===== src/rtl/buffer_idex_skid.sv =====
//------------------------------------------------------------------------------
// Module   : buffer_idex_skid
// Brief    : ID/EX pipeline register with valid/ready handshake, one-entry
//            skid buffer and synchronous flush that turns held words into bubbles.
// Revision : 1.0 - initial release
//------------------------------------------------------------------------------
`default_nettype none

module buffer_idex_skid #(
  parameter int                   DATA_W       = 32,
  parameter int                   ALUOP_W      = 3,
  parameter int                   RD_W         = 5,
  parameter int                   FUNCT_W      = 6,
  parameter logic [ALUOP_W-1:0]   BUBBLE_ALUOP = '0
) (
  input  logic               clk,
  input  logic               rst,
  input  logic               in_valid,
  output logic               in_ready,
  input  logic [ALUOP_W-1:0] in_aluop,
  input  logic               in_regdst,
  input  logic [DATA_W-1:0]  in_data1,
  input  logic [DATA_W-1:0]  in_data2,
  input  logic [RD_W-1:0]    in_rd,
  input  logic [FUNCT_W-1:0] in_funct,
  input  logic               flush,
  output logic               out_valid,
  input  logic               out_ready,
  output logic [ALUOP_W-1:0] out_aluop,
  output logic               out_regdst,
  output logic [DATA_W-1:0]  out_data1,
  output logic [DATA_W-1:0]  out_data2,
  output logic [RD_W-1:0]    out_rd,
  output logic [FUNCT_W-1:0] out_funct,
  output logic [1:0]         occupancy
);

  localparam int c_CTL_W = ALUOP_W + 1;
  localparam int c_DAT_W = 2 * DATA_W + RD_W + FUNCT_W;
  localparam logic [c_CTL_W-1:0] c_BUBBLE_CTL = {BUBBLE_ALUOP, 1'b0};

  logic               r_main_valid;
  logic [c_CTL_W-1:0] r_main_ctl;
  logic [c_DAT_W-1:0] r_main_dat;
  logic               r_skid_valid;
  logic [c_CTL_W-1:0] r_skid_ctl;
  logic [c_DAT_W-1:0] r_skid_dat;

  logic               w_in_fire;
  logic [c_CTL_W-1:0] w_in_ctl;
  logic [c_DAT_W-1:0] w_in_dat;

  // in_ready depends only on stored state (and reset), never on out_ready/in_valid
  assign in_ready  = !rst && !r_skid_valid;
  assign w_in_fire = in_valid && in_ready;
  assign w_in_ctl  = {in_aluop, in_regdst};
  assign w_in_dat  = {in_data1, in_data2, in_rd, in_funct};

  always_ff @(posedge clk or posedge rst) begin
    if (rst) begin
      r_main_valid <= 1'b0;
      r_main_ctl   <= c_BUBBLE_CTL;
      r_main_dat   <= '0;
      r_skid_valid <= 1'b0;
      r_skid_ctl   <= '0;
      r_skid_dat   <= '0;
    end else if (flush) begin
      // Squash everything; data fields keep their last value
      r_main_valid <= 1'b0;
      r_skid_valid <= 1'b0;
      r_main_ctl   <= c_BUBBLE_CTL;
    end else if (!r_main_valid || out_ready) begin
      if (r_skid_valid) begin
        r_main_valid <= 1'b1;
        r_main_ctl   <= r_skid_ctl;
        r_main_dat   <= r_skid_dat;
        r_skid_valid <= 1'b0;
      end else if (w_in_fire) begin
        r_main_valid <= 1'b1;
        r_main_ctl   <= w_in_ctl;
        r_main_dat   <= w_in_dat;
      end else begin
        r_main_valid <= 1'b0;
        r_main_ctl   <= c_BUBBLE_CTL;
      end
    end else if (w_in_fire) begin
      // Main stalled: the younger word parks in the skid slot
      r_skid_valid <= 1'b1;
      r_skid_ctl   <= w_in_ctl;
      r_skid_dat   <= w_in_dat;
    end
  end

  assign out_valid = r_main_valid;
  assign {out_aluop, out_regdst} = r_main_ctl;
  assign {out_data1, out_data2, out_rd, out_funct} = r_main_dat;
  assign occupancy = {1'b0, r_main_valid} + {1'b0, r_skid_valid};

endmodule

`default_nettype wire


===== config.mk =====
export PLATFORM = ihp-sg13g2
export DESIGN_NAME = buffer_idex_skid
export DESIGN_NICKNAME = d
export VERILOG_FILES = /design/src/rtl/buffer_idex_skid.sv
export SDC_FILE = /design/constraint.sdc
export NUM_CORES = 1
export LEC_CHECK = 0
export ABC_AREA = 1
export BUFFER_PORTS_ARGS = -buffer_cell sg13g2_buf_4
export CORE_AREA = 18 18 147 245
export DETAILED_ROUTE_END_ITERATION = 6
export DIE_AREA = 0 0 165 263
export PLACE_DENSITY = 0.81
export SKIP_LAST_GASP = 1
export SYNTH_ARGS = -nofsm -noshare
export SYNTH_HDL_FRONTEND = slang
export SYNTH_SLANG_ARGS = --single-unit

===== constraint.sdc =====
create_clock -name clk -period 3.15 [get_ports clk]
set_input_delay 0.315 -clock clk [delete_from_list [all_inputs] [get_ports clk]]
set_output_delay 0.315 -clock clk [all_outputs]
set_load 0.03 [all_outputs]

==> flow_metrics.tcl, run 1 <==
set metrics [dict create \
    outcome "finished, violations left" \
    violations "max-fanout violations" \
    final_antenna_net_count 0 \
    switchingPower_w 0.00125 \
    min_from "in_data2[6]" \
    final_layout_size_suffix_gt1_frac 0.180 \
    cts.sinks 160 \
    seq_power_share 0.532 \
    initial_utilization 0.493 \
    rows 59 \
    ys_top_cells_by_area "dfrbpq_1, nand2_1, nand3_1" \
    grt_overflow 0 \
    wl_mm 30.7 \
    synth-xor-area-share 0.00103 \
    nWellTaps 0 \
    critPathKind "reg -> reg" \
    synth_nets 1043 \
    startpoint_type "flip-flop" \
    critPathMaxFanout 8 \
    grt_start_max_net_pins 17 \
    slew_headroom 0.845 \
    drv_fanout 1 \
    yosysWarnings 1 \
    synth.distinct_cells 18 \
    cts_made_buffers 49 \
    combPwrFrac 0.123 \
    clock_path_buffers 3 \
    clkLatencyLatePin_ns 0.37 \
    rrSetupSlack_ns 1.39 \
    area.growth.synth_to_final_pct 28.8 \
    viasPerCell 5.67 \
    place_hpwl_mm 24.0 \
    worst_ep_arrival_time_ns 2.01 \
    hold_buffers 0 \
    worst_pin_slew_ns 0.389 \
    synth-compound-area-share 0.00128 \
    avgSynthCellArea_sq_um 14.7 \
    design.portCount 167 \
    ys_seq_elements 160 \
    rsz0062_at_grt "false" \
    die_h_um 263 \
    period_share 0.559 \
    synthMuxAreaShare 0 \
    min_path_cells 3 \
    tns_ns 0 \
    clockRootBuffer "buf_8" \
    hold_viol_final 0 \
    cts.htree.levels 5 \
    syn_inst 959 \
    finalWorstSetupSlack_ns 1.39 \
    swShare 0.197 \
    rr_endpoint "r_main_dat[23]" \
    fin_crit_ns 1.76 \
    die_x_um 165 \
    cts_setup_buffers 0 \
    port_buffers 166 \
    p_int_w 0.00507 \
    synth_top_cell_by_area "dfrbpq_1" \
    fin_skew_ns 0.00774 \
    die-area_sq_mm 0.0434 \
    initialDrtViolationCount 367 \
    ff2ff_path_depth 8 \
    worstPathRequired_ns 3.40 \
    power.share.clock 0.345 \
    syn_area_sq_mm 0.0141 \
    cts_resized 0 \
    hold_path.class "in -> reg" \
    synth_top_area_share 0.555 \
    vdd_drop_max_mv 6.26 \
    hold_end "r_skid_dat[17]" \
    diodes 0 \
    r2r-start "r_skid_valid" \
    post-place-ws_ns 1.32 \
    wl_per_cell_um 25.1 \
    synth_simple_gate_area_share 0.391 \
    core_area_sq_mm 0.0287 \
    drv_slew 0 \
    grt_util_all_layers 0.0968 \
    cts_tree "built" \
    p_per_area_mw_per_mm2 347 \
    cap_viol_max_count 0 \
    setup_viol 0 \
    vias 6927 \
    grt_pass1_vias 6988 \
    gp_congestion 0.528 \
    path_clk_slew_ns 0.03 \
    antenna_found_initial 0 \
    nNetsFinal 1307 \
    yosysSeqAreaShare 0.555 \
    grt_pass1_wl_mm 48.0 \
    hold_slack_ns 0.126 \
    cp-end-kind "flip-flop" \
    synth_comb_area_leader "simple AND/OR/NAND/NOR gates" \
    clock.fmax_ghz 0.568 \
    power.leakage_nw 785 \
    dr.pass1.iters 4 \
    drcViolationCount 0 \
]
[power by group through the flow]
stage	Sequential, W	Clock, W	Combinational [W]
final	0.00336	0.00218	0.000778
after global routing	0.00339	0.00229	0.000854
after CTS	0.00336	0.00219	0.000790
after detailed placement	0.00338	0	0.000784
after global placement	0.00337	0	0.000767
after floorplan	0.00352	0	0.000250
[layer usage]
layer | track usage | wire (um)
Metal2 | 0.259 | 17200
Metal3 | 0.138 | 12700
Metal4 | 0.00143 | 849
Metal5 | 0 | 0
[how the worst max path moves through the flow]
stage | start | to | slack [ns]
CTS | r_skid_valid | r_main_dat[28] | 1.38
finish | r_skid_valid | r_main_dat[23] | 1.39
global route | r_skid_valid | r_main_dat[23] | 1.18
global placement | out_ready | r_main_dat[8] | 1.37
detailed placement | out_ready | r_main_dat[4] | 1.32
floorplan | rst | out_valid | 1.24
[cell families (layout without fill, tap and decap cells)]
kind of cell / Yosys count / after routing
xor gates and xnor gates: 1 / 1
AOI/OAI and AO/OA: 2 / 2
DFF: 160 / 160
and+or+nand+nor: 719 / 719
buffers and inverters: 77 / 339
[worst max-delay path: stages (launching register included)]
cell      delay, ns
dfrbpq_1       0.24
buf_1          0.19
inv_2          0.11
o21ai_1        0.19
buf_1          0.29
buf_1          0.22
buf_1          0.22
nand3_1        0.12
nand2_1        0.05
[stage by stage]
step	util	cell area (sq um)	std cells	total power, W
after floorplan	-	14100	959	0.00377
after detailed placement	0.582	16700	1172	0.00416
after global routing	0.634	18200	1221	0.00653
after CTS	0.634	18200	1221	0.00635
after global placement	0.582	16700	1172	0.00414
final	0.634	18200	1221	0.00632
[placed cells by master, fill, tap and decap left out, drive strengths merged]
master,Yosys,layout
nand2b,1,1
inv,6,6
and2,1,1
nand2,556,556
nor3,2,2
xor2,1,1
nor2,1,1
dfrbpq,160,160
o21ai,1,1
nand3,158,158
a21oi,1,1
buf,71,333
[layout make-up]
class                   count  area (sq um)
fillers                  1486         10500
repair buffers            284          3270
flip-flops and latches    160          7840
clock buffers              49          1500
multi-input cells         722          5560
inverters                   6          38.1
[synth_stat cells]
cell type,instances
xor2_1,1
buf_8,3
nor2_1,1
nand2_1,555
buf_1,24
nand3_1,158
buf_2,33
inv_2,2
and2_1,1
nor3_1,1
buf_4,11
inv_1,4
dfrbpq_1,160
nor3_2,1
nand2_2,1
nand2b_1,1
a21oi_1,1
o21ai_1,1
[registers in the layout, indices dropped and copies added, names as in the netlist]
name,flops
out_valid,1
r_main_ctl,4
r_main_dat,75
r_skid_ctl,4
r_skid_dat,75
r_skid_valid,1
Power figures use the tool's default switching activity.
==> inputs of run 2 (changes only) <==
CORE_AREA = 18 18 140 233   (was 18 18 147 245)
DIE_AREA = 0 0 158 251   (was 0 0 165 263)
PLACE_DENSITY = 0.85   (was 0.81)
clock period = 1.71 ns   (was 3.15 ns; I/O delays follow)
==> run 2 against run 1 <==
Effect of this change:
- the flow still finishes with violations (max-fanout violations)
- sequential share of layout area decreased by 3.1 points
- utilization up 13 points
- worst hold slack lost 0.11 ns
- first-iteration DRC count grew 44%
- non-clock buffer count increased by 94
- power grew 87%
- critical endpoint is now occupancy[0]
==> flow_metrics.tcl, run 2 (synthesis gave the netlist of run 1 again) <==
set metrics [dict create \
    outcome "finished, violations left" \
    violations "max-fanout violations" \
    worst_pin_slew_ns 0.250 \
    rsz0062_at_grt "false" \
    combPwrFrac 0.135 \
    drcViolationCount 0 \
    path_clk_slew_ns 0.02 \
    final_cell_mix "nand2_1, buf_4, dfrbpq_1" \
    die-area_sq_mm 0.0397 \
    swShare 0.201 \
    clockRootBuffer "buf_8" \
    power.leakage_nw 557 \
    r2r-start "r_skid_valid" \
    clock.fmax_ghz 0.654 \
    diodes 0 \
    cap_viol_max_count 0 \
    grt_pass1_vias 7426 \
    nWellTaps 0 \
    initialDrtViolationCount 530 \
    hold_path.class "in -> reg" \
    drv_slew 0 \
    seq_power_share 0.526 \
    final_antenna_net_count 0 \
    wl_per_cell_um 25.6 \
    fin_skew_ns 0.00415 \
    vdd_drop_max_mv 16.1 \
    switchingPower_w 0.00237 \
    critPathKind "reg -> out" \
    largestRegisters "r_main_dat: 75 flops, r_skid_dat: 75 flops" \
    wl_mm 33.6 \
    postLayoutCellArea_sq_mm 0.0196 \
    utilization 0.763 \
    min_path_cells 3 \
    startpoint_type "flip-flop" \
    slew_headroom 0.900 \
    die_x_um 158 \
    rr_endpoint "r_main_dat[40]" \
    rrSetupSlack_ns 0.32 \
    cts_setup_buffers 0 \
    viasPerCell 5.73 \
    p_int_w 0.00945 \
    rows 56 \
    cp-end-kind "output port" \
    hold_viol_final 0 \
    dr.pass1.iters 4 \
    placed_area_sq_mm 0.0168 \
    port_buffers 166 \
    drv_fanout 1 \
    cts.htree.levels 5 \
    setup_viol 0 \
    cts.sinks 160 \
    fin_crit_ns 1.53 \
    core_area_sq_mm 0.0257 \
    worst_ep_arrival_time_ns 1.36 \
    critical_path.cell_chain "buf_1 > buf_1 > buf_2 > xor2_1 > buf_4" \
    initial_utilization 0.550 \
    power.share.clock 0.339 \
    grt_util_all_layers 0.115 \
    clock_path_buffers 3 \
    grt_start_max_net_pins 17 \
    critPathMaxFanout 7 \
    final_common_cell "nand2_1" \
    ff2ff_path_depth 8 \
    worstPathRequired_ns 1.54 \
    path_buf_inv 4 \
    metal3_length_mm 13.1 \
    min_from "in_data2[23]" \
    cp_top_family "buffers and inverters" \
    wl_metal2_mm 19.0 \
    place_hpwl_mm 24.1 \
    antenna_found_initial 0 \
    grt_pass1_wl_mm 52.0 \
    area.growth.synth_to_final_pct 38.7 \
    vias 7531 \
    clkLatencyLatePin_ns 0.36 \
    tns_ns 0 \
    die_h_um 251 \
    slowest_stage "dfrbpq_1" \
    crit_top_cell "buf_1" \
    cts_made_buffers 49 \
    p_per_area_mw_per_mm2 603 \
    cp_slowest_stage_delay_ns 0.21 \
    hold_end "r_skid_dat[34]" \
    grt_overflow 0 \
    cts_tree "built" \
    period_share 0.894 \
    wl_metal4_mm 1.55 \
    nNetsFinal 1401 \
    design.portCount 167 \
    gp_congestion 0.527 \
    final_layout_size_suffix_gt1_frac 0.173 \
]
-- run 2: cell types whose count changed in the layout (fill, tap and decap cells not counted), sizes merged --
cell         previous run  this run
buf                   333       349
dlygate4sd3             0        78
-- run 2: metal layers --
layer | up-vias | track usage | share of wire
Metal1 | 3875 | - | -
Metal2 | 3400 | 0.317 | 0.56
Metal3 | 251 | 0.157 | 0.39
Metal4 | 5 | 0.00371 | 0.046
Metal5 | - | 0 | 0.00062
-- run 2: layout make-up --
type | count | area (sq um)
sequential | 160 | 7840
inverter | 6 | 41.7
multi-input combinational | 722 | 5560
fill | 1076 | 6100
timing repair buffer | 378 | 4670
clock buffer | 49 | 1500
-- run 2: power by group through the flow --
stage,clock (W),combinational (W),sequential [W]
5_1_grt,0.00418,0.00173,0.00626
3_3_place_gp,0,0.00142,0.00622
6_report,0.00401,0.00159,0.00622
2_1_floorplan,0,0.000461,0.00646
4_1_cts,0.00400,0.00158,0.00621
3_5_place_dp,0,0.00146,0.00624
-- run 2: worst min-delay path, cell delays in order --
cell and delay (ns):
buf_4 0.06, nand3_1 0.04, nand2_1 0.05
-- run 2: timing repair --
action	4_1_cts	5_1_grt
hold endpoints to repair	78	0
hold buffers	78	0
setup endpoints to repair	0	1
gates resized for setup	0	1
-- run 2: worst max-delay path by stage --
| stage | from | end | slack [ns] | cells past startpoint |
|---|---|---|---|---|
| after floorplan | rst | out_valid | 0.63 | 1 |
| after global placement | r_skid_valid | r_main_dat[11] | 0.46 | 8 |
| after detailed placement | r_skid_valid | r_main_dat[31] | 0.39 | 8 |
| after CTS | r_skid_valid | occupancy[0] | 0.10 | 5 |
| after global routing | r_skid_valid | occupancy[0] | 0.05 | 5 |
| final | r_skid_valid | occupancy[0] | 0.18 | 5 |
-- run 2: per-stage QoR --
step | setup slack (ns) | cells | power [W] | hold slack, ns
2_1_floorplan | 0.632 | 959 | 0.00692 | 0.265
3_3_place_gp | 0.462 | 1188 | 0.00763 | 0.274
3_5_place_dp | 0.394 | 1188 | 0.00769 | 0.278
4_1_cts | 0.102 | 1315 | 0.0118 | 0.00329
5_1_grt | 0.0503 | 1315 | 0.0122 | 0.0112
6_report | 0.182 | 1315 | 0.0118 | 0.0113
==> inputs of run 3 (changes only) <==
HOLD_SLACK_MARGIN = 0.12   (was unset)
==> run 3 against run 2 <==
Effect of this change:
- highest routed layer is now Metal4
- critical path type unchanged
- global-route usage stayed put
- first-iteration DRC count increased by 12%
- worst setup slack got worse by 0.016 ns
- clock skew rose by 0.00073 ns
- the run still ends with max-fanout violations unresolved
- final cell count is 0.30% higher
- count of clock-buffer cells in the layout unchanged
- sequential share of layout area is 0.13 points lower
- largest power group unchanged
- largest cell class unchanged
- final area grew 0.33%
- fmax fell by 1.0%
==> flow_metrics.tcl, run 3 (synthesis gave the netlist of run 1 again) <==
set metrics [dict create \
    tns_ns 0 \
    outcome "finished, violations left" \
    power.leakage_nw 556 \
    final_common_cell "nand2_1" \
    critPathKind "reg -> out" \
    rsz0062_at_grt "false" \
    utilization 0.765 \
    min_from "flush" \
    critPathMaxFanout 7 \
    initial_utilization 0.550 \
    design.portCount 167 \
    place_hpwl_mm 24.1 \
    hold_path.class "in -> reg" \
    area.growth.synth_to_final_pct 39.2 \
    rows 56 \
    grt_start_max_net_pins 17 \
    fin_cells 1319 \
    r2r-start "r_skid_valid" \
    wl_per_cell_um 25.6 \
    violations "max-fanout violations" \
    grt_util_all_layers 0.115 \
    fin_skew_ns 0.00488 \
    final_cell_mix "nand2_1, buf_4, dfrbpq_1" \
    clock_path_buffers 3 \
    p_per_area_mw_per_mm2 601 \
    slew_headroom 0.901 \
    path_clk_slew_ns 0.02 \
    drcViolationCount 0 \
    grt_pass1_wl_mm 52.0 \
    cts_tree "built" \
    placed_area_sq_mm 0.0168 \
    placed_cells 1188 \
    dr.pass1.iters 4 \
    vdd_drop_max_mv 16.0 \
    nNetsFinal 1405 \
    port_buffers 166 \
    cp-end-kind "output port" \
    diodes 0 \
    cts_made_buffers 49 \
    antenna_found_initial 0 \
    cts.sinks 160 \
    worstPathRequired_ns 1.54 \
    die_h_um 251 \
    cap_viol_max_count 0 \
    core_area_sq_mm 0.0257 \
    clkLatencyLatePin_ns 0.36 \
    cts.htree.levels 5 \
    clock.fmax_ghz 0.648 \
    postLayoutCellArea_sq_mm 0.0197 \
    startpoint_type "flip-flop" \
    vias 7569 \
    viasPerCell 5.74 \
    fin_crit_ns 1.54 \
    worst_pin_slew_ns 0.248 \
    largestRegisters "r_main_dat: 75 flops, r_skid_dat: 75 flops" \
    rrSetupSlack_ns 0.31 \
    hold_end "out_valid" \
    worst_ep_arrival_time_ns 1.37 \
    grt_overflow 0 \
    hold_viol_final 0 \
    period_share 0.903 \
    grt_pass1_vias 7427 \
    die-area_sq_mm 0.0397 \
    ff2ff_path_depth 8 \
    gp_congestion 0.527 \
    rr_endpoint "r_main_dat[40]" \
    cts_setup_buffers 0 \
    min_path_cells 4 \
    drv_fanout 1 \
    drv_slew 0 \
    nWellTaps 0 \
    setup_viol 0 \
    clockRootBuffer "buf_8" \
    wl_mm 33.7 \
    die_x_um 158 \
    final_layout_size_suffix_gt1_frac 0.172 \
    initialDrtViolationCount 591 \
    nFillCells 1064 \
    final_antenna_net_count 0 \
]
-- run 3: changes by cell type in the layout (fill, tap and decap cells not counted), sizes merged --
cell	previous run	this run
dlygate4sd3	78	82
-- run 3: worst max-delay path: stages (launching register included) --
cell      delay (ns)
dfrbpq_1        0.21
buf_1           0.15
buf_1           0.16
buf_2           0.16
xor2_1          0.17
buf_4           0.15
-- run 3: routing by layer --
metal / share of wire / track usage / routed length (um)
Metal2: 0.57 / 0.319 / 19100
Metal4: 0.046 / 0.00292 / 1540
Metal5: 0 / 0 / 0
Metal3: 0.39 / 0.156 / 13100
-- run 3: final cells by class --
| cell class | instances | area [sq um] | share of cell area |
|---|---|---|---|
| sequential | 160 | 7840 | 0.398 |
| multi-input combinational | 722 | 5560 | 0.282 |
| timing repair buffer | 382 | 4730 | 0.241 |
| clock buffer | 49 | 1500 | 0.0765 |
| inverter | 6 | 41.7 | 0.00212 |
-- run 3: what timing repair did --
action / in CTS / in global routing
hold buffers: 82 / 0
gates resized for setup: 0 / 1
endpoints found under the setup margin: 0 / 1
endpoints found under the hold margin: 157 / 0
-- run 3: worst max-delay path by stage --
stage	start	end	cells after the start
after global routing	r_skid_valid	occupancy[0]	5
after global placement	r_skid_valid	r_main_dat[11]	8
after floorplan	rst	out_valid	1
after detailed placement	r_skid_valid	r_main_dat[31]	8
final	r_skid_valid	occupancy[0]	5
after CTS	r_skid_valid	occupancy[0]	5
-- run 3: stage by stage --
stage	setup WS (ns)	power, W	hold slack (ns)
2_1_floorplan	0.632	0.00692	0.265
6_report	0.166	0.0118	0.175
4_1_cts	0.102	0.0118	0.156
3_3_place_gp	0.462	0.00763	0.274
5_1_grt	0.0498	0.0122	0.175
3_5_place_dp	0.394	0.00769	0.278
-- run 3: report_power, final --
part	internal (W)	switching, W	total [W]
Sequential	0.00595	0.000270	0.00622
Combinational	0.000732	0.000867	0.00160
Clock	0.00277	0.00124	0.00401
